==> config.mk <==
export PLATFORM = ihp-sg13g2
export DESIGN_NAME = keypad_scanner
export DESIGN_NICKNAME = d
export VERILOG_FILES = /design/src/rtl/keypad_pkg.sv /design/src/rtl/key_decode.sv /design/src/rtl/keypad_scanner.sv
export SDC_FILE = /design/constraint.sdc
export NUM_CORES = 1
export LEC_CHECK = 0
export BUFFER_PORTS_ARGS = -buffer_cell sg13g2_buf_2
export CAP_MARGIN = 40
export CORE_MARGIN = 24
export CORE_UTILIZATION = 25
export DETAILED_ROUTE_END_ITERATION = 8
export PLACE_DENSITY = 0.49
export SETUP_SLACK_MARGIN = 0.1
export SLEW_MARGIN = 20
export SYNTH_ARGS = -nofsm -noshare
export SYNTH_HDL_FRONTEND = slang
export SYNTH_SLANG_ARGS = --single-unit
==> constraint.sdc <==
create_clock -name clk -period 3.2 [get_ports clk]
set_input_delay 0.16 -clock clk [delete_from_list [all_inputs] [get_ports clk]]
set_output_delay 0.16 -clock clk [all_outputs]
set_load 0.02 [all_outputs]
==> src/rtl/keypad_pkg.sv <==
// Shared types and helpers for the 4x4 keypad scanner: FSM states, scan
// result kinds, key-code constants, switch-to-code map and entry-register update.
package keypad_pkg;

    typedef enum logic [1:0] {
        ST_IDLE     = 2'd0,
        ST_DEBOUNCE = 2'd1,
        ST_HELD     = 2'd2
    } state_t;

    typedef enum logic [1:0] {
        RES_NONE   = 2'd0,
        RES_SINGLE = 2'd1,
        RES_MULTI  = 2'd2
    } res_kind_t;

    typedef struct packed {
        res_kind_t  kind;
        logic [3:0] code;
    } scan_res_t;

    localparam logic [3:0] KEY_A    = 4'hA;
    localparam logic [3:0] KEY_B    = 4'hB;
    localparam logic [3:0] KEY_C    = 4'hC;
    localparam logic [3:0] KEY_D    = 4'hD;
    localparam logic [3:0] KEY_STAR = 4'hE;
    localparam logic [3:0] KEY_HASH = 4'hF;

    // Switch index is {row, col}; returns the printed legend's code.
    function automatic logic [3:0] key_code(input logic [3:0] idx);
        logic [3:0] code;
        case (idx)
            4'd0:    code = 4'h1;
            4'd1:    code = 4'h2;
            4'd2:    code = 4'h3;
            4'd3:    code = KEY_A;
            4'd4:    code = 4'h4;
            4'd5:    code = 4'h5;
            4'd6:    code = 4'h6;
            4'd7:    code = KEY_B;
            4'd8:    code = 4'h7;
            4'd9:    code = 4'h8;
            4'd10:   code = 4'h9;
            4'd11:   code = KEY_C;
            4'd12:   code = KEY_STAR;
            4'd13:   code = 4'h0;
            4'd14:   code = KEY_HASH;
            4'd15:   code = KEY_D;
            default: code = 4'h0;
        endcase
        return code;
    endfunction

    // Digits shift in at the right, '*' clears, '#' deletes the newest digit.
    function automatic logic [15:0] bcd_update(input logic [15:0] bcd,
                                               input logic [3:0]  code);
        logic [15:0] nxt;
        if (code <= 4'd9) begin
            nxt = {bcd[11:0], code};
        end else if (code == KEY_STAR) begin
            nxt = 16'h0000;
        end else if (code == KEY_HASH) begin
            nxt = {4'h0, bcd[15:4]};
        end else begin
            nxt = bcd;
        end
        return nxt;
    endfunction

endpackage

==> src/rtl/key_decode.sv <==
// Classifies a full 16-switch snapshot as no key, exactly one key (with its
// code) or several keys.
module key_decode
    import keypad_pkg::*;
(
    input  logic [15:0] i_sw,
    output scan_res_t   o_res
);

    logic [4:0] w_count;
    logic [3:0] w_code;

    // Count closed switches and remember the code of the last one seen.
    always_comb begin
        w_count = 5'd0;
        w_code  = 4'h0;
        for (int i = 0; i < 16; i++) begin
            if (i_sw[i]) begin
                w_count = w_count + 5'd1;
                w_code  = key_code(4'(i));
            end else begin
                w_count = w_count;
            end
        end
    end

    // Map the count onto the result kind.
    always_comb begin
        o_res.code = w_code;
        case (w_count)
            5'd0:    o_res.kind = RES_NONE;
            5'd1:    o_res.kind = RES_SINGLE;
            default: o_res.kind = RES_MULTI;
        endcase
    end

endmodule

==> src/rtl/keypad_scanner.sv <==
// 4x4 active-low keypad scanner with press/release debounce and a 4-digit
// BCD entry register that feeds the seven-segment driver.
module keypad_scanner
    import keypad_pkg::*;
#(
    parameter int SCAN_BITS = 8,
    parameter int DEB_SCANS = 4
)
(
    input  logic        clk,
    input  logic        rst_n,
    input  logic [3:0]  row_i,
    output logic [3:0]  col_o,
    output logic        key_valid_o,
    output logic [3:0]  key_code_o,
    output logic [15:0] bcd_o
);

    localparam logic [3:0] DEB = 4'(DEB_SCANS);

    logic [3:0]           r_row_meta;
    logic [3:0]           r_row_sync;
    logic [SCAN_BITS-1:0] r_presc;
    logic [1:0]           r_col;
    logic [3:0]           r_col_o;
    logic [15:0]          r_sw;
    state_t               r_state;
    logic [3:0]           r_cnt;
    logic [3:0]           r_cand;
    logic                 r_valid;
    logic [3:0]           r_code;
    logic [15:0]          r_bcd;

    logic                 w_scan_edge;
    logic                 w_scan_end;
    logic [15:0]          w_sw_next;
    scan_res_t            w_res;

    assign w_scan_edge = &r_presc;
    assign w_scan_end  = w_scan_edge && (r_col == 2'd3);

    // Two-flop synchroniser for the asynchronous row inputs.
    always_ff @(posedge clk) begin
        if (!rst_n) begin
            r_row_meta <= 4'hF;
            r_row_sync <= 4'hF;
        end else begin
            r_row_meta <= row_i;
            r_row_sync <= r_row_meta;
        end
    end

    // Prescaler and column stepper; the column drive rotates one place per scan edge.
    always_ff @(posedge clk) begin
        if (!rst_n) begin
            r_presc <= '0;
            r_col   <= 2'd0;
            r_col_o <= 4'b1110;
        end else begin
            r_presc <= r_presc + SCAN_BITS'(1);
            if (w_scan_edge) begin
                r_col   <= r_col + 2'd1;
                r_col_o <= {r_col_o[2:0], r_col_o[3]};
            end else begin
                r_col   <= r_col;
                r_col_o <= r_col_o;
            end
        end
    end

    // Snapshot with the current column's rows merged in, so the scan-end
    // decision already sees column 3.
    always_comb begin
        w_sw_next = r_sw;
        for (int r = 0; r < 4; r++) begin
            w_sw_next[4'(r * 4) + {2'b00, r_col}] = ~r_row_sync[r];
        end
    end

    // Switch matrix latch, one column per scan edge.
    always_ff @(posedge clk) begin
        if (!rst_n) begin
            r_sw <= 16'h0000;
        end else if (w_scan_edge) begin
            r_sw <= w_sw_next;
        end else begin
            r_sw <= r_sw;
        end
    end

    key_decode u_key_decode (
        .i_sw  (w_sw_next),
        .o_res (w_res)
    );

    // Debounce FSM with registered key pulse, code and entry register.
    always_ff @(posedge clk) begin
        if (!rst_n) begin
            r_state <= ST_IDLE;
            r_cnt   <= 4'd0;
            r_cand  <= 4'h0;
            r_valid <= 1'b0;
            r_code  <= 4'h0;
            r_bcd   <= 16'h0000;
        end else begin
            r_valid <= 1'b0;
            if (w_scan_end) begin
                case (r_state)
                    ST_IDLE: begin
                        if (w_res.kind == RES_SINGLE) begin
                            r_cand <= w_res.code;
                            if (DEB_SCANS == 1) begin
                                r_valid <= 1'b1;
                                r_code  <= w_res.code;
                                r_bcd   <= bcd_update(r_bcd, w_res.code);
                                r_state <= ST_HELD;
                                r_cnt   <= 4'd0;
                            end else begin
                                r_state <= ST_DEBOUNCE;
                                r_cnt   <= 4'd1;
                            end
                        end else begin
                            r_cnt <= 4'd0;
                        end
                    end
                    ST_DEBOUNCE: begin
                        if ((w_res.kind == RES_SINGLE) && (w_res.code == r_cand)) begin
                            if ((r_cnt + 4'd1) == DEB) begin
                                r_valid <= 1'b1;
                                r_code  <= r_cand;
                                r_bcd   <= bcd_update(r_bcd, r_cand);
                                r_state <= ST_HELD;
                                r_cnt   <= 4'd0;
                            end else begin
                                r_cnt <= r_cnt + 4'd1;
                            end
                        end else begin
                            r_state <= ST_IDLE;
                            r_cnt   <= 4'd0;
                        end
                    end
                    ST_HELD: begin
                        if (w_res.kind == RES_NONE) begin
                            if ((r_cnt + 4'd1) == DEB) begin
                                r_state <= ST_IDLE;
                                r_cnt   <= 4'd0;
                            end else begin
                                r_cnt <= r_cnt + 4'd1;
                            end
                        end else begin
                            r_cnt <= 4'd0;
                        end
                    end
                    default: begin
                        r_state <= ST_IDLE;
                        r_cnt   <= 4'd0;
                    end
                endcase
            end else begin
                r_state <= r_state;
            end
        end
    end

    assign col_o       = r_col_o;
    assign key_valid_o = r_valid;
    assign key_code_o  = r_code;
    assign bcd_o       = r_bcd;

endmodule

==> ihp-sg13g2_excerpts/config.mk <==
# Excerpt of ihp-sg13g2/config.mk
# A value set with ?= is a default, which the design's own settings replace.
export DONT_USE_CELLS += \
sg13g2_lgcp_1 \
sg13g2_sighold \
sg13g2_slgcp_1 \
sg13g2_dfrbp_2
export IO_PLACER_V ?= Metal2
export IO_PLACER_H ?= Metal3
export MIN_ROUTING_LAYER    ?= Metal2
export MAX_ROUTING_LAYER    ?= Metal5
==> ihp-sg13g2_excerpts/tech.lef <==
# Excerpt of ihp-sg13g2/lef/sg13g2_tech.lef
LAYER Metal1
  TYPE ROUTING ;
  DIRECTION HORIZONTAL ;
  PITCH 0.42 ;
  WIDTH 0.16 ;
END Metal1
LAYER Metal2
  TYPE ROUTING ;
  DIRECTION VERTICAL ;
  PITCH 0.48 ;
  WIDTH 0.20 ;
END Metal2
LAYER Metal3
  TYPE ROUTING ;
  DIRECTION HORIZONTAL ;
  PITCH 0.42 ;
  WIDTH 0.20 ;
END Metal3
LAYER Metal4
  TYPE ROUTING ;
  DIRECTION VERTICAL ;
  PITCH 0.48 ;
  WIDTH 0.20 ;
END Metal4
LAYER Metal5
  TYPE ROUTING ;
  DIRECTION HORIZONTAL ;
  PITCH 0.42 ;
  WIDTH 0.20 ;
END Metal5
# Excerpt of ihp-sg13g2/lef/sg13g2_stdcell.lef
SITE CoreSite
  CLASS CORE ;
  SIZE 0.48 BY 3.78 ;
END CoreSite
==> ihp-sg13g2_excerpts/setRC.tcl <==
# Excerpt of ihp-sg13g2/setRC.tcl
# Resistance in kohm and capacitance in pF, per um of wire. Final timing uses extracted values instead.
set_layer_rc -layer Metal2 -resistance 2.53519E-03 -capacitance 1.69121E-04
set_layer_rc -layer Metal3 -resistance 1.54329E-03 -capacitance 1.82832E-04
set_layer_rc -layer Metal4 -resistance 6.31424E-04 -capacitance 1.66454E-04
set_layer_rc -layer Metal5 -resistance 6.84051E-04 -capacitance 8.57431E-05
set_wire_rc -signal -resistance 2.07259E-03 -capacitance 1.73072E-04
set_wire_rc -clock -resistance 2.48603E-03 -capacitance 1.44812E-04
==> ihp-sg13g2_excerpts/cells.lib <==
/* An excerpt, not the whole library; the values are those that the flow read. It holds, for a
   selection of cell families, the type with the most instances after synthesis of run 1. Some cells
   of the worst setup path after layout of run 1 are included. Some of that path's arcs have their
   delay table, with only the index points near the path's slews and loads. Of an arc's conditions,
   only those that set its delay on the path are kept. Other cells, attributes and tables are
   omitted. */
/* ihp-sg13g2/lib/sg13g2_stdcell_typ_1p20V_25C.lib */
library (sg13g2_stdcell_typ_1p20V_25C) {
  delay_model : table_lookup;
  capacitive_load_unit (1,pf);
  leakage_power_unit : "1pW";
  time_unit : "1ns";
  voltage_unit : "1V";
  nom_temperature : 25;
  nom_voltage : 1.2;
  operating_conditions (sg13g2_stdcell_typ_1p20V_25C) {
    process : 1;
    temperature : 25;
    voltage : 1.2;
  }
  lu_table_template (TIMING_DELAY_7x7ds1) {
    variable_1 : input_net_transition;
    variable_2 : total_output_net_capacitance;
  }
  cell (sg13g2_a21o_1) {
    area : 12.7008;
    pin (X) {
      direction : "output";
      function : "((A1*A2)+B1)";
      timing () {
        related_pin : "B1";
        timing_sense : positive_unate;
        timing_type : combinational;
        when : "(A1 * !A2)";
        cell_fall (TIMING_DELAY_7x7ds1) {
          index_1 ("0.0186, 0.0966");
          index_2 ("0.001, 0.0234, 0.039");
          values ( \
            "0.0901402, 0.154753, 0.190701", \
            "0.12255, 0.187535, 0.223801" \
          );
        }
      }
    }
    pin (A1) {
      direction : "input";
      capacitance : 0.00271758;
      rise_capacitance : 0.00270998;
      fall_capacitance : 0.00272519;
    }
    pin (A2) {
      direction : "input";
      capacitance : 0.00280734;
      rise_capacitance : 0.00285139;
      fall_capacitance : 0.00276328;
    }
    pin (B1) {
      direction : "input";
      capacitance : 0.00263163;
      rise_capacitance : 0.00269596;
      fall_capacitance : 0.00256731;
    }
  }
  cell (sg13g2_buf_1) {
    area : 7.2576;
    cell_leakage_power : 110.317;
    pin (X) {
      direction : "output";
      function : "A";
      timing () {
        related_pin : "A";
        timing_sense : positive_unate;
        timing_type : combinational;
        cell_fall (TIMING_DELAY_7x7ds1) {
          index_1 ("0.0186, 0.0966, 0.174");
          index_2 ("0.001, 0.0234, 0.039");
          values ( \
            "0.0526983, 0.107891, 0.142774", \
            "0.0854813, 0.142136, 0.177085", \
            "0.105421, 0.163464, 0.198522" \
          );
        }
      }
    }
    pin (A) {
      direction : "input";
      capacitance : 0.00226339;
      rise_capacitance : 0.00229273;
      fall_capacitance : 0.00223405;
    }
  }
  cell (sg13g2_dfrbpq_1) {
    area : 48.9888;
    cell_leakage_power : 510.516;
    pin (Q) {
      direction : "output";
      function : "IQ";
    }
    pin (CLK) {
      direction : "input";
      capacitance : 0.00276968;
      rise_capacitance : 0.00296935;
      fall_capacitance : 0.00253673;
    }
    pin (D) {
      direction : "input";
      capacitance : 0.00141962;
      rise_capacitance : 0.00140953;
      fall_capacitance : 0.00142972;
    }
    pin (RESET_B) {
      direction : "input";
      capacitance : 0.00508666;
      rise_capacitance : 0.00509659;
      fall_capacitance : 0.00507838;
    }
    ff (IQ,IQN) {
      clear : "RESET_B'";
      clocked_on : "CLK";
      next_state : "D";
    }
  }
  cell (sg13g2_nand2_1) {
    area : 7.2576;
    cell_leakage_power : 81.2456;
    pin (Y) {
      direction : "output";
      function : "!(A*B)";
    }
    pin (A) {
      direction : "input";
      capacitance : 0.00288593;
      rise_capacitance : 0.00292764;
      fall_capacitance : 0.00284422;
    }
    pin (B) {
      direction : "input";
      capacitance : 0.00297812;
      rise_capacitance : 0.00309603;
      fall_capacitance : 0.0028602;
    }
  }
  cell (sg13g2_nor2_1) {
    area : 7.2576;
    cell_leakage_power : 82.9235;
    pin (Y) {
      direction : "output";
      function : "!(A+B)";
    }
    pin (A) {
      direction : "input";
      capacitance : 0.00304068;
      rise_capacitance : 0.00301218;
      fall_capacitance : 0.00306918;
    }
    pin (B) {
      direction : "input";
      capacitance : 0.00291906;
      rise_capacitance : 0.00299277;
      fall_capacitance : 0.00284534;
    }
  }
  cell (sg13g2_or4_1) {
    area : 14.5152;
    pin (X) {
      direction : "output";
      function : "(A+B+C+D)";
      timing () {
        related_pin : "B";
        timing_sense : positive_unate;
        timing_type : combinational;
        cell_rise (TIMING_DELAY_7x7ds1) {
          index_1 ("0.0186, 0.0966, 0.174");
          index_2 ("0.0234, 0.039");
          values ( \
            "0.135036, 0.178975", \
            "0.176745, 0.220636", \
            "0.206272, 0.250108" \
          );
        }
      }
    }
    pin (A) {
      direction : "input";
      capacitance : 0.00258785;
      rise_capacitance : 0.00260102;
      fall_capacitance : 0.00257468;
    }
    pin (B) {
      direction : "input";
      capacitance : 0.00249715;
      rise_capacitance : 0.00253225;
      fall_capacitance : 0.00246206;
    }
    pin (C) {
      direction : "input";
      capacitance : 0.00246439;
      rise_capacitance : 0.00251537;
      fall_capacitance : 0.00241342;
    }
    pin (D) {
      direction : "input";
      capacitance : 0.00238229;
      rise_capacitance : 0.00248657;
      fall_capacitance : 0.00227801;
    }
  }
  cell (sg13g2_xnor2_1) {
    area : 14.5152;
    pin (Y) {
      direction : "output";
      function : "!(A^B)";
      timing () {
        related_pin : "B";
        timing_sense : non_unate;
        timing_type : combinational;
        cell_rise (TIMING_DELAY_7x7ds1) {
          index_1 ("0.0966, 0.174, 0.3294");
          index_2 ("0.001, 0.0234");
          values ( \
            "0.0754391, 0.216223", \
            "0.0931871, 0.250497", \
            "0.117208, 0.310498" \
          );
        }
      }
    }
    pin (A) {
      direction : "input";
      capacitance : 0.00562179;
      rise_capacitance : 0.00565498;
      fall_capacitance : 0.0055886;
    }
    pin (B) {
      direction : "input";
      capacitance : 0.00508831;
      rise_capacitance : 0.00510961;
      fall_capacitance : 0.00506701;
    }
  }
}
* Word level (Yosys, flattened, before mapping)
Index checks and enable logic that the tools add are counted.
** Cells by class
- Add/subtract/negate cells :: 21
- Muxes and demuxes :: 60
- $lt $le $gt $ge :: 9
- Bitwise logic cells :: 4
- Eq/ne operators :: 13
- Reductions and logical operators :: 16
** Operator list (number)
- $mux W5 :: 15
- $add A5 B1 Y5 const B :: 14
- $bwmux W16 :: 4
- $mux W4 :: 16
- $mux W16 :: 3
- $lt A4 B5 Y1 const B :: 3
- $mux W2 :: 7
- $demux W1 S4 :: 3
- $ge A4 B1 Y1 const B :: 3
- $pmux W4 S3 :: 1
- $reduce_and A5 Y1 :: 2
- $add A8 B1 Y8 const B :: 1
- $eq A4 B4 Y1 const B :: 2
- $mux W1 :: 8
- $reduce_and A4 Y1 :: 2
- $reduce_and A8 Y1 :: 1
- $logic_and A1 B1 Y1 :: 6
- $ne A2 B2 Y1 const B :: 3
- $pmux W2 S3 :: 1
- $eq A5 B1 Y1 const B :: 1
- $logic_not A5 Y1 :: 1
- $lt A2 B5 Y1 const B :: 1
- $add A3 B2 Y4 const A :: 1
- $add A3 B3 Y4 const A :: 1
- 17 further kinds :: 23
** Word-level totals
- Output and inout bits :: 25
- Flip-flop bits (word level) :: 69
- Word-level logic and storage cells :: 135
- Input bits :: 6

* Logic depth before layout (Yosys ltp)
Gate-level depths: netlist of run 1.
- Depth after elaboration :: 45
- Depth in mapped cells :: 19
- Mapped depth without buffers :: 11

* Hierarchy
Synthesis of run 1 repeated with hierarchy kept, for this count alone.
** Second synthesis, totals
- Cells, all modules :: 456
- Area, all modules :: 7015.8 um2
** By module, submodules not included
- keypad_scanner :: instances 1, cells each 370, area each 6159.5 um2, seq. area each 3380.2 um2
- key_decode :: instances 1, cells each 86, area each 856.4 um2, seq. area each 0.0 um2

* Least setup slack after synthesis of run 1
OpenSTA, ideal clock, no wires.
- Kind :: reg2reg
- Start :: reg r_col[0]
- End :: reg r_bcd[1], in the netlist bcd_o[1]
- Buffers on the path :: 7
- Data required time :: 3072 ps
- Path slack :: 958 ps
- Clock period less this slack :: 2242 ps
- Arrival time :: 2114 ps
- Setup time :: 128 ps
- Stages on the path, launching flop included :: 19
- Cell sequence :: dfrbpq_1 buf_8 mux2_1 xnor2_1 and2_1 buf_2 or3_1 buf_2 a221oi_1 or4_1 buf_4 mux2_1 a221oi_1 buf_2 nand4_1 buf_4 buf_8 a221oi_1 nor3_2
** Between the ends
- Word-level cells in the longest chain between the ends :: 44
- Elaborated cells on any way between the ends :: 83
- Classes of those cells :: add/sub (18); order compare (8); eq/ne (4); mux (45); reduce/logical (8)
** RTL lines
- start: declaration :: line keypad_scanner.sv:24 : logic [1:0] r_col;
- start signal: assignment :: line keypad_scanner.sv:62 : r_col <= r_col + 2'd1;
- start signal: assignment :: line keypad_scanner.sv:65 : r_col <= r_col;
- $add A3 B2 Y4, or another cell as far along :: line keypad_scanner.sv:76 : w_sw_next[4'(r * 4) + {2'b00, r_col}] = ~r_row_sync[r];
- $lt A4 B5 Y1 (implied by the code), or another cell as far along :: line keypad_scanner.sv:76
- $logic_and A1 B1 Y1 (implied by the code) or $mux W1 (tied branches) :: line keypad_scanner.sv:76
- $mux W1 (implied by the code) or $demux W1 S2 (tied branches) :: line keypad_scanner.sv:76
- $demux W1 S4 or $bwmux W16 (tied branches) :: line keypad_scanner.sv:76
- $bwmux W16 (3 in series) :: line keypad_scanner.sv:76
- $mux W1 :: line key_decode.sv:18 : if (i_sw[i]) begin
- $add A1 B1 Y2 :: line key_decode.sv:19 : w_count = w_count + 5'd1;
- [26 not listed]
- $mux W5 :: line key_decode.sv:18
- $add A5 B1 Y5 :: line key_decode.sv:19
- $mux W5 :: line key_decode.sv:18
- $eq A5 B1 Y1 or $logic_not A5 Y1 (tied branches) :: line key_decode.sv:30 : case (w_count)
- $pmux W2 S2 :: line key_decode.sv:30
- $eq A2 B1 Y1 :: line keypad_scanner.sv:127 : if ((w_res.kind == RES_SINGLE) && (w_res.code == r_cand)) begin
- $logic_and A1 B1 Y1 :: line keypad_scanner.sv:127
- $reduce_and A5 Y1 (no source line) (*)
- end signal: assignment :: line keypad_scanner.sv:115 : r_bcd <= bcd_update(r_bcd, w_res.code);
- end signal: assignment :: line keypad_scanner.sv:131 : r_bcd <= bcd_update(r_bcd, r_cand);
- end: declaration :: line keypad_scanner.sv:32 : logic [15:0] r_bcd;
Every way passes the cells marked *; elsewhere a longest branch is shown, timed or not.
A chain may end at the register's enable or synchronous reset.

* Worst setup path in the final report of run 1
- Start :: reg r_col[0]
- End :: reg r_bcd[13], in the netlist bcd_o[13]
The elaborated chain is that of the path after synthesis.

* The excerpt's cells in the synthesized netlist of run 1
** Cells by type
- dfrbpq_1 :: number 69, total area 3380.2 um2
- nand2_1 :: number 58, total area 420.9 um2
- nor2_1 :: number 58, total area 420.9 um2
- buf_1 :: number 40, total area 290.3 um2
- xnor2_1 :: number 24, total area 348.4 um2
- a21o_1 :: number 9, total area 114.3 um2
- or4_1 :: number 6, total area 87.1 um2
- types not in the excerpt (30) :: number 363, total area 3975.1 um2
- all cells :: number 627, total area 9037.3 um2

* Cell delays on the worst setup path of the routed design of run 1
With extracted wires. A load is pins plus wire; the timer also models wire resistance, so a delay can differ from the table's value at that load.
** Start of the path
- Kind :: reg2reg
- Clock arrival at the launching flip-flop :: 0.2933 ns
** Arc by arc
- dfrbpq_1 :: timing arc CLK -> Q, edges rise -> fall, wire delay to the input 0.0000 ns, input transition 0.0268 ns, fanout 7, output load 0.0246 pF, arc delay 0.2154 ns, output arrival 0.5087 ns
- buf_2 :: timing arc A -> X, edges fall -> fall, wire delay to the input 0.0004 ns, input transition 0.0812 ns, fanout 8, output load 0.0389 pF, arc delay 0.1412 ns, output arrival 0.6502 ns
- and2_1 :: timing arc B -> X, edges fall -> fall, wire delay to the input 0.0011 ns, input transition 0.0727 ns, fanout 5, output load 0.0367 pF, arc delay 0.1732 ns, output arrival 0.8246 ns
- buf_1 :: timing arc A -> X, edges fall -> fall, wire delay to the input 0.0001 ns, input transition 0.1194 ns, fanout 8, output load 0.0370 pF, arc delay 0.1786 ns, output arrival 1.0034 ns
- a221oi_1 :: timing arc A1 -> Y, edges fall -> rise, wire delay to the input 0.0006 ns, input transition 0.1205 ns, fanout 3, output load 0.0186 pF, arc delay 0.3012 ns, output arrival 1.3051 ns
- xnor2_1 :: timing arc B -> Y, edges rise -> rise, wire delay to the input 0.0004 ns, input transition 0.2888 ns, fanout 3, output load 0.0144 pF, arc delay 0.2206 ns, output arrival 1.5261 ns
- and4_1 :: timing arc D -> X, edges rise -> rise, wire delay to the input 0.0003 ns, input transition 0.1826 ns, fanout 1, output load 0.0033 pF, arc delay 0.1985 ns, output arrival 1.7250 ns
- or4_1 :: timing arc B -> X, edges rise -> rise, wire delay to the input 0.0000 ns, input transition 0.0452 ns, fanout 5, output load 0.0297 pF, arc delay 0.1666 ns, output arrival 1.8916 ns
- mux2_1 :: timing arc S -> X, edges rise -> fall, wire delay to the input 0.0007 ns, input transition 0.1286 ns, fanout 1, output load 0.0041 pF, arc delay 0.1900 ns, output arrival 2.0823 ns
- a221oi_1 :: timing arc B2 -> Y, edges fall -> rise, wire delay to the input 0.0000 ns, input transition 0.0390 ns, fanout 1, output load 0.0034 pF, arc delay 0.1364 ns, output arrival 2.2187 ns
- buf_2 :: timing arc A -> X, edges rise -> rise, wire delay to the input 0.0000 ns, input transition 0.1126 ns, fanout 6, output load 0.0297 pF, arc delay 0.1428 ns, output arrival 2.3615 ns
- nand4_1 :: timing arc B -> Y, edges rise -> fall, wire delay to the input 0.0011 ns, input transition 0.0718 ns, fanout 1, output load 0.0043 pF, arc delay 0.1159 ns, output arrival 2.4785 ns
- buf_1 :: timing arc A -> X, edges fall -> fall, wire delay to the input 0.0000 ns, input transition 0.1083 ns, fanout 7, output load 0.0263 pF, arc delay 0.1517 ns, output arrival 2.6302 ns
- buf_1 :: timing arc A -> X, edges fall -> fall, wire delay to the input 0.0003 ns, input transition 0.0880 ns, fanout 8, output load 0.0313 pF, arc delay 0.1557 ns, output arrival 2.7863 ns
- and3_1 :: timing arc C -> X, edges fall -> fall, wire delay to the input 0.0006 ns, input transition 0.1029 ns, fanout 1, output load 0.0038 pF, arc delay 0.1170 ns, output arrival 2.9039 ns
- a21o_1 :: timing arc B1 -> X, edges fall -> fall, wire delay to the input 0.0000 ns, input transition 0.0267 ns, fanout 1, output load 0.0019 pF, arc delay 0.0962 ns, output arrival 3.0001 ns
** At the end point
- Arrival time :: 3.0001 ns
- Data required time :: 3.3796 ns
- Path slack :: 0.3795 ns

==> flow_summary.ini, run 1 <==
[outcome]
status = finished with violations
violations = fanout limit

[drt]
drt_iter0_drc = 223
metal2_length_um = 9300
via_count = 4421
totalWireLength_um = 17800
metal4_length_um = 310
wl_metal3_um = 8170
viasPerCell = 5.91
ant_nets = 0
dr.max_layer_used = Metal4
drt_pass1_iterations = 4
wl_per_cell_um = 23.8
drc = 0

[placement]
place_area_mm2 = 0.00957
place_inst = 717
routabilityCongestion = 0.475
dpl.hpwl_um = 13900
io_buffers = 30

[synthesis]
ys_seq_area_frac = 0.374
synth_ff_type = dfrbpq_1
synth_area_per_cell_um2 = 14.4
synth_cell_type_count = 37
syn_area_mm2 = 0.00904
yosys_warnings = 1
ys_ff_latch = 69
yosys-top-cells-area = dfrbpq_1, nand2_1, nor2_1
synthCells = 627
synth_top_area_share = 0.374
yosys.area.top_type = dfrbpq_1

[final_layout]
fill_cells = 2423
stdcell_count = 748
layout-area-overhead-vs-synth_pct = 15.3
nNetsFinal = 745
fin_area_mm2 = 0.0104
layout_common_cells = dfrbpq_1, tiehi, nor2_1, nand2_1, buf_1
num_antenna_cells = 0
drive_gt1_frac = 0.0922

[critical_path]
slowest_stage = a221oi_1
cp_data_required_time_ns = 3.38
crit_fanout = 8
max_stage_delay_ns = 0.30
crit_family = simple AND/OR/NAND/NOR gates
cp.arrival_ns = 3.00
start_kind = flop
cp_common_cell = buf_1
critical_path_class = flop to flop
end_kind = flop
worstPathCellList = buf_2, and2_1, buf_1, a221oi_1, xnor2_1, and4_1, or4_1, mux2_1, a221oi_1, buf_2, nand4_1, buf_1, buf_1, and3_1, a21o_1
path_buf_inv = 5

[sta]
maxSlewViolCount = 0
drv_fanout = 1
fin_crit_sh = 0.881
fin_skew_ns = 0.00795
tns_ns = 0
tightest_slew_ns = 0.413
relSlewSlack = 0.835
setup_viol = 0
rsz0062_at_grt = false
hold_viol = 0
period_needed_ns = 2.82
fmax_mhz = 355

[floorplan]
io_pins = 31
die_w_um = 238
taps = 0
die_area_mm2 = 0.0567
row_count = 49
core_mm2 = 0.0352
initial_core_util = 0.257
die_height_um = 238

[clock_tree]
clkSlewWorstSetupHoldPaths_ns = 0.03
ctsRootBufferMaster = buf_8
htreeDepth = 4
clk_path_buf_depth = 2
cts_buffers = 17
clock_sinks = 69
tritoncts = done
clk_latency_ns = 0.30

[worst_hold_path]
hold_class = input port to flop

[global_route]
grt_max_degree = 17
grt_pass1_vias = 4461
grt_antenna_before_repair = 0
grt_overflow = 0
grt_pass1_wl_um = 28700
grt_util_all_layers = 0.0424

[flow_run]
drv_cap = 0

[power]
power_leakage_nw = 1580
power_mw = 2.31
ir_drop_uv = 31900
power.density_mw_per_mm2 = 222
worst paths after layout:
path / to / slack (ns) / start / cells past startpoint
worst max-delay path: bcd_o[13] / 0.38 / r_col[0] / 15
worst min-delay path: r_row_meta[0] / 0.02 / row_i[0] / 2
worst max register to register: bcd_o[13] / 0.38 / r_col[0] / 15
worst min register to register: r_row_sync[1] / 0.26 / r_row_meta[1] / 1
repair_timing:
action                                  in CTS  in global routing
gates resized for setup                      0                  1
hold endpoints to repair                     0                  1
endpoints found under the setup margin       0                 26
hold buffers                                 0                  1
setup buffers                                0                  2
state kept, by name, indices dropped and copies added, names as in the netlist:
register	flops
bcd_o	16
r_sw	16
r_presc	8
col_o	4
key_code_o	4
r_cand	4
r_cnt	4
r_row_meta	4
r_row_sync	4
r_col	2
r_state	2
key_valid_o	1
synthesized netlist by cell type, types with 21 or more instances:
cell type and count:
dfrbpq_1 69, nand2_1 58, nor2_1 58, buf_1 40, a21oi_1 37, o21ai_1 36, nand3_1 26, nand2b_1 25
nor2b_1 25, a221oi_1 24, xnor2_1 24, and2_1 23, inv_1 21
power breakdown:
group	internal [mW]	switching [mW]
registers	1.16	0.00399
clock network	0.757	0.311
logic	0.0268	0.0482
cells by family after synthesis:
family,after synthesis,share of synthesized area
simple gates,303,0.306
buf+inv,86,0.0849
compound gates,116,0.138
flops,69,0.374
mux,21,0.0466
xor+xnor,31,0.0498
other cells,1,0.000803
per-stage QoR:
step	util	worst slack, ns	hold slack, ns
final	0.296	0.379	0.0229
after global routing	0.296	0.0907	0.00101
after CTS	0.295	0.156	0.000458
after detailed placement	0.272	0.186	0.258
after global placement	0.272	0.170	0.257
after floorplan	-	0.958	0.253
final cells by class:
| cell class | count | area [um^2] | share of cell area |
|---|---|---|---|
| clock buffers | 17 | 749 | 0.0719 |
| clock inverters | 11 | 59.9 | 0.00575 |
| inverters | 21 | 114 | 0.0110 |
| repair buffers | 90 | 722 | 0.0693 |
| flip-flops and latches | 69 | 3380 | 0.324 |
| multi-input cells | 471 | 4890 | 0.470 |
| tie cells | 69 | 501 | 0.0481 |
metal layers:
metal / up-vias / GRT usage
Metal1: 2369 / -
Metal5: - / 0
Metal3: 66 / 0.0679
Metal2: 1986 / 0.106
Metal4: 0 / 0
No activity file was read; power rests on OpenSTA's default activity.
==> run 2, diff against run 1 <==
--- a/config.mk
+++ b/config.mk
@@ -7,7 +7,6 @@
 export LEC_CHECK = 0
 export BUFFER_PORTS_ARGS = -buffer_cell sg13g2_buf_2
 export CAP_MARGIN = 40
-export CORE_MARGIN = 24
 export CORE_UTILIZATION = 25
 export DETAILED_ROUTE_END_ITERATION = 8
 export PLACE_DENSITY = 0.49
==> run 2 against run 1 <==
  * The flow still finishes with violations (fanout limit)
  * Via count decreased by 1.8%
  * Clock-buffer cell count unchanged
  * Sequential cell count did not move
  * Sequential power about the same
  * Global-route usage is 0.55 points higher
  * Critical path depth unchanged
  * Register-to-register slack improved by 0.02 ns
  * Largest cell class unchanged
  * Largest power group unchanged
==> flow_summary.ini, run 2 (synthesis gave the netlist of run 1 again) <==
[critical_path]
startpoint = r_col[0]
end_kind = flop
rr_endpoint = bcd_o[2]
crit_family = simple AND/OR/NAND/NOR gates
regToRegSetupSlack_ns = 0.40
endpoint = bcd_o[2]
r2r-start = r_col[0]
cp.arrival_ns = 2.96
slowest_stage = or4_1
cp_common_cell = buf_1
worstPathCellList = buf_1, mux2_1, xnor2_1, and2_1, o21ai_1, a221oi_1, or4_1, mux2_1, a221oi_1, buf_1, nand4_1, buf_1, buf_1, nor2b_1, nor3_1
critical_path_class = flop to flop
start_kind = flop
max_stage_delay_ns = 0.31
path_buf_inv = 4
r2r_cells = 15
crit_fanout = 8
cp.depth = 15
cp_data_required_time_ns = 3.36

[sta]
period_needed_ns = 2.80
fin_crit_sh = 0.876
setup_viol = 0
drv_fanout = 1
fmax_mhz = 357
whs_ns = 0.0257
tns_ns = 0
fin_skew_ns = 0.0116
tightest_slew_ns = 0.535
rsz0062_at_grt = false
hold_viol = 0
fin_ws_ns = 0.398
maxSlewViolCount = 0
relSlewSlack = 0.787

[worst_hold_path]
hold_class = input port to flop
min-delay-start = row_i[1]

[drt]
viasPerCell = 5.86
wl_metal3_um = 8120
wl_per_cell_um = 23.9
metal4_length_um = 342
drt_pass1_iterations = 4
ant_nets = 0
via_count = 4340
metal2_length_um = 9270
drc = 0
totalWireLength_um = 17700
drt_iter0_drc = 208

[placement]
dpl.hpwl_um = 13600
io_buffers = 30
place_inst = 713
dp_worst_setup_slack_ns = 0.404
routabilityCongestion = 0.473

[floorplan]
core_mm2 = 0.0351
die_area_mm2 = 0.0507
row_count = 49
initial_core_util = 0.257
io_pins = 31
taps = 0
die_w_um = 225
die_height_um = 225

[power]
power_leakage_nw = 1590
ir_drop_uv = 4930
power_mw = 2.31
power.density_mw_per_mm2 = 223

[final_layout]
layout_common_cells = dfrbpq_1, tiehi, nor2_1, nand2_1, buf_1
nNetsFinal = 738
num_antenna_cells = 0
layout-area-overhead-vs-synth_pct = 14.5
stdcell_count = 741
drive_gt1_frac = 0.0877

[clock_tree]
cts_hold_buf = 0
htreeDepth = 4
clock_sinks = 69
clk_latency_ns = 0.30
clkSlewWorstSetupHoldPaths_ns = 0.03
clk_path_buf_depth = 2
tritoncts = done
ctsRootBufferMaster = buf_8
ctsResizeCount = 0
cts_setup_buffers = 0
cts_buffers = 17

[global_route]
grt_max_degree = 17
grt_pass1_wl_um = 28800
grt_antenna_before_repair = 0
grt_pass1_vias = 4511
grt_overflow = 0
grt_util_all_layers = 0.0479

[outcome]
violations = fanout limit
status = finished with violations

[flow_run]
drv_cap = 0
[run 2: metal layers]
layer,GRT usage,part of all wire,vias up
Metal5,0,0,-
Metal4,0,0.019,0
Metal3,0.0779,0.46,55
Metal2,0.118,0.52,1925
Metal1,-,-,2360
[run 2: how the worst min path moves through the flow]
stage / to / depth (start not counted)
floorplan: r_row_sync[0] / 1
global placement: r_row_sync[2] / 1
detailed placement: r_row_sync[2] / 1
CTS: r_row_meta[1] / 2
global route: r_row_meta[1] / 2
finish: r_row_meta[1] / 2
[run 2: cell type report]
type,instances,area (um^2)
clock buffer,17,749
clock inverter,11,59.9
fill,2399,24800
inverter,21,114
multi-input combinational,471,4880
sequential,69,3380
tie,69,501
timing repair buffer,83,657
[run 2: worst reg2reg max path, stage by stage, from the launching register on]
cell	delay, ns
dfrbpq_1	0.20
buf_1	0.17
mux2_1	0.20
xnor2_1	0.11
and2_1	0.14
o21ai_1	0.27
a221oi_1	0.15
or4_1	0.31
mux2_1	0.15
a221oi_1	0.14
buf_1	0.18
nand4_1	0.14
buf_1	0.16
buf_1	0.16
nor2b_1	0.10
nor3_1	0.09
[run 2: where the power goes]
group          switching, mW  total [mW]  internal, mW
sequential           0.00385        1.17          1.16
combinational         0.0464      0.0711        0.0246
clock                  0.316        1.07         0.757
[run 2: per-stage QoR]
stage / instance area (um^2) / utilization
global placement: 9530 / 0.272
CTS: 10300 / 0.295
global route: 10300 / 0.295
floorplan: 9530 / -
detailed placement: 9530 / 0.272
finish: 10300 / 0.295
==> run 3, diff against run 2 <==
--- a/config.mk
+++ b/config.mk
@@ -9,6 +9,7 @@
 export CAP_MARGIN = 40
 export CORE_UTILIZATION = 25
 export DETAILED_ROUTE_END_ITERATION = 8
+export HOLD_SLACK_MARGIN = 0.03
 export PLACE_DENSITY = 0.49
 export SETUP_SLACK_MARGIN = 0.1
 export SLEW_MARGIN = 20
==> run 3 against run 2 <==
  * First-iteration DRC count fell by 13%
  * Sequential share of layout area down 0.15 points
  * Total power barely moved
  * Design area is 0.47% higher
  * Highest routed layer unchanged
  * Final cell count grew 0.40%
  * Clock-buffer cell count unchanged
  * Critical endpoint is now bcd_o[9]
  * Largest power group unchanged
  * Routed wire length is 0.20% higher
  * The run still ends with fanout limit unresolved
==> flow_summary.ini, run 3 (synthesis gave the netlist of run 1 again) <==
[outcome]
status = finished with violations
violations = fanout limit

[power]
power.density_mw_per_mm2 = 223
switchingPower_mw = 0.366
power_mw = 2.31
sequentialPowerShare = 0.504
ir_drop_uv = 4930
intPower_mw = 1.95
power_frac_clock = 0.464
combPwrFrac = 0.032
switching_share = 0.158
power_leakage_nw = 1580

[drt]
drt_pass1_iterations = 4
via_count = 4370
wl_per_cell_um = 23.9
viasPerCell = 5.87
totalWireLength_um = 17800
drt_iter0_drc = 180
ant_nets = 0
drc = 0

[clock_tree]
tritoncts = done
cts_setup_buffers = 0
clock_sinks = 69
ctsResizeCount = 0
clk_latency_ns = 0.30
cts_buffers = 17
ctsRootBufferMaster = buf_8
clk_path_buf_depth = 2
htreeDepth = 4
clkSlewWorstSetupHoldPaths_ns = 0.03

[critical_path]
slowest_stage = and2_1
worstPathCellList = buf_1, and2_1, buf_1, a22oi_1, a221oi_1, nor4_1, o21ai_1, xnor2_1, nand2_1, nor4_1, nand4_1, buf_1, buf_1, nor2b_1, nor3_2
cp.arrival_ns = 2.97
start_kind = flop
end_kind = flop
path_buf_inv = 4
critical_path_class = flop to flop
cp_data_required_time_ns = 3.36
cp_common_cell = buf_1
crit_fanout = 8
max_stage_delay_ns = 0.27
crit_family = simple AND/OR/NAND/NOR gates

[final_layout]
fin_area_mm2 = 0.0104
num_antenna_cells = 0
nNetsFinal = 741
layout_common_cells = dfrbpq_1, tiehi, nor2_1, nand2_1, buf_1
drive_gt1_frac = 0.0874
layout-area-overhead-vs-synth_pct = 15.0

[floorplan]
die_height_um = 225
io_pins = 31
row_count = 49
initial_core_util = 0.257
die_area_mm2 = 0.0507
taps = 0
core_mm2 = 0.0351
die_w_um = 225

[sta]
rsz0062_at_grt = false
maxSlewViolCount = 0
whs_ns = 0.0376
hold_viol = 0
fin_ws_ns = 0.390
tightest_slew_ns = 0.530
relSlewSlack = 0.789
period_needed_ns = 2.81
drv_fanout = 1
fin_crit_sh = 0.878
fin_skew_ns = 0.0115
setup_viol = 0
fmax_mhz = 356
tns_ns = 0

[global_route]
grt_pass1_wl_um = 28900
grt_pass1_vias = 4517
grt_max_degree = 17
grt_antenna_before_repair = 0
grt_overflow = 0
grt_util_all_layers = 0.0481

[placement]
routabilityCongestion = 0.473
place_area_mm2 = 0.00953
dpl.hpwl_um = 13600
dp_worst_setup_slack_ns = 0.404
io_buffers = 30

[flow_run]
drv_cap = 0

[worst_hold_path]
hold_class = input port to flop
## run 3: cell types whose count changed in the layout (fill, tap and decap cells not counted)
cell,previous run,this run
dlygate4sd3_1,0,3
## run 3: area by class of cell
class | count | area [um^2]
Sequential cell | 69 | 3380
Multi-Input combinational cell | 471 | 4880
Fill cell | 2397 | 24700
Timing Repair Buffer | 86 | 706
Clock inverter | 11 | 59.9
Inverter | 21 | 114
Clock buffer | 17 | 749
Tie cell | 69 | 501
## run 3: timing repair
item                       4_1_cts  5_1_grt
hold endpoints to repair         3        0
setup endpoints to repair        0        0
hold buffers                     3        0
## run 3: worst paths after layout
path | from | endpoint | slack (ns) | cells after the start
setup / recovery | r_col[0] | bcd_o[9] | 0.39 | 15
hold / removal | row_i[2] | r_row_meta[2] | 0.04 | 2
setup reg to reg | r_col[0] | bcd_o[9] | 0.39 | 15
hold reg to reg | r_row_meta[0] | r_row_sync[0] | 0.26 | 1
## run 3: stage by stage
stage                util  cells
floorplan               -    695
global placement    0.272    713
detailed placement  0.272    713
CTS                 0.296    744
global route        0.296    744
finish              0.296    744
## run 3: layer usage
metal	GRT usage	vias to the layer above	routed length, um
Metal1	-	2367	-
Metal2	0.118	1946	9330
Metal3	0.0781	57	8080
Metal4	0	0	343
Metal5	0	-	0
## run 3: power by group through the flow
| stage | clock (mW) | combinational [mW] | sequential [mW] |
|---|---|---|---|
| finish | 1.07 | 0.0733 | 1.17 |
| global route | 1.13 | 0.0837 | 1.17 |
| CTS | 1.10 | 0.0729 | 1.16 |
| detailed placement | 0 | 0.0705 | 1.18 |
| global placement | 0 | 0.0704 | 1.18 |
| floorplan | 0 | 0.0587 | 1.17 |
## run 3: worst reg2reg max path: stages (launching register included)
cell      delay, ns
dfrbpq_1       0.20
buf_1          0.17
and2_1         0.27
buf_1          0.21
a22oi_1        0.11
a221oi_1       0.24
nor4_1         0.12
o21ai_1        0.18
xnor2_1        0.13
nand2_1        0.09
nor4_1         0.27
nand4_1        0.19
buf_1          0.16
buf_1          0.16
nor2b_1        0.11
nor3_2         0.09
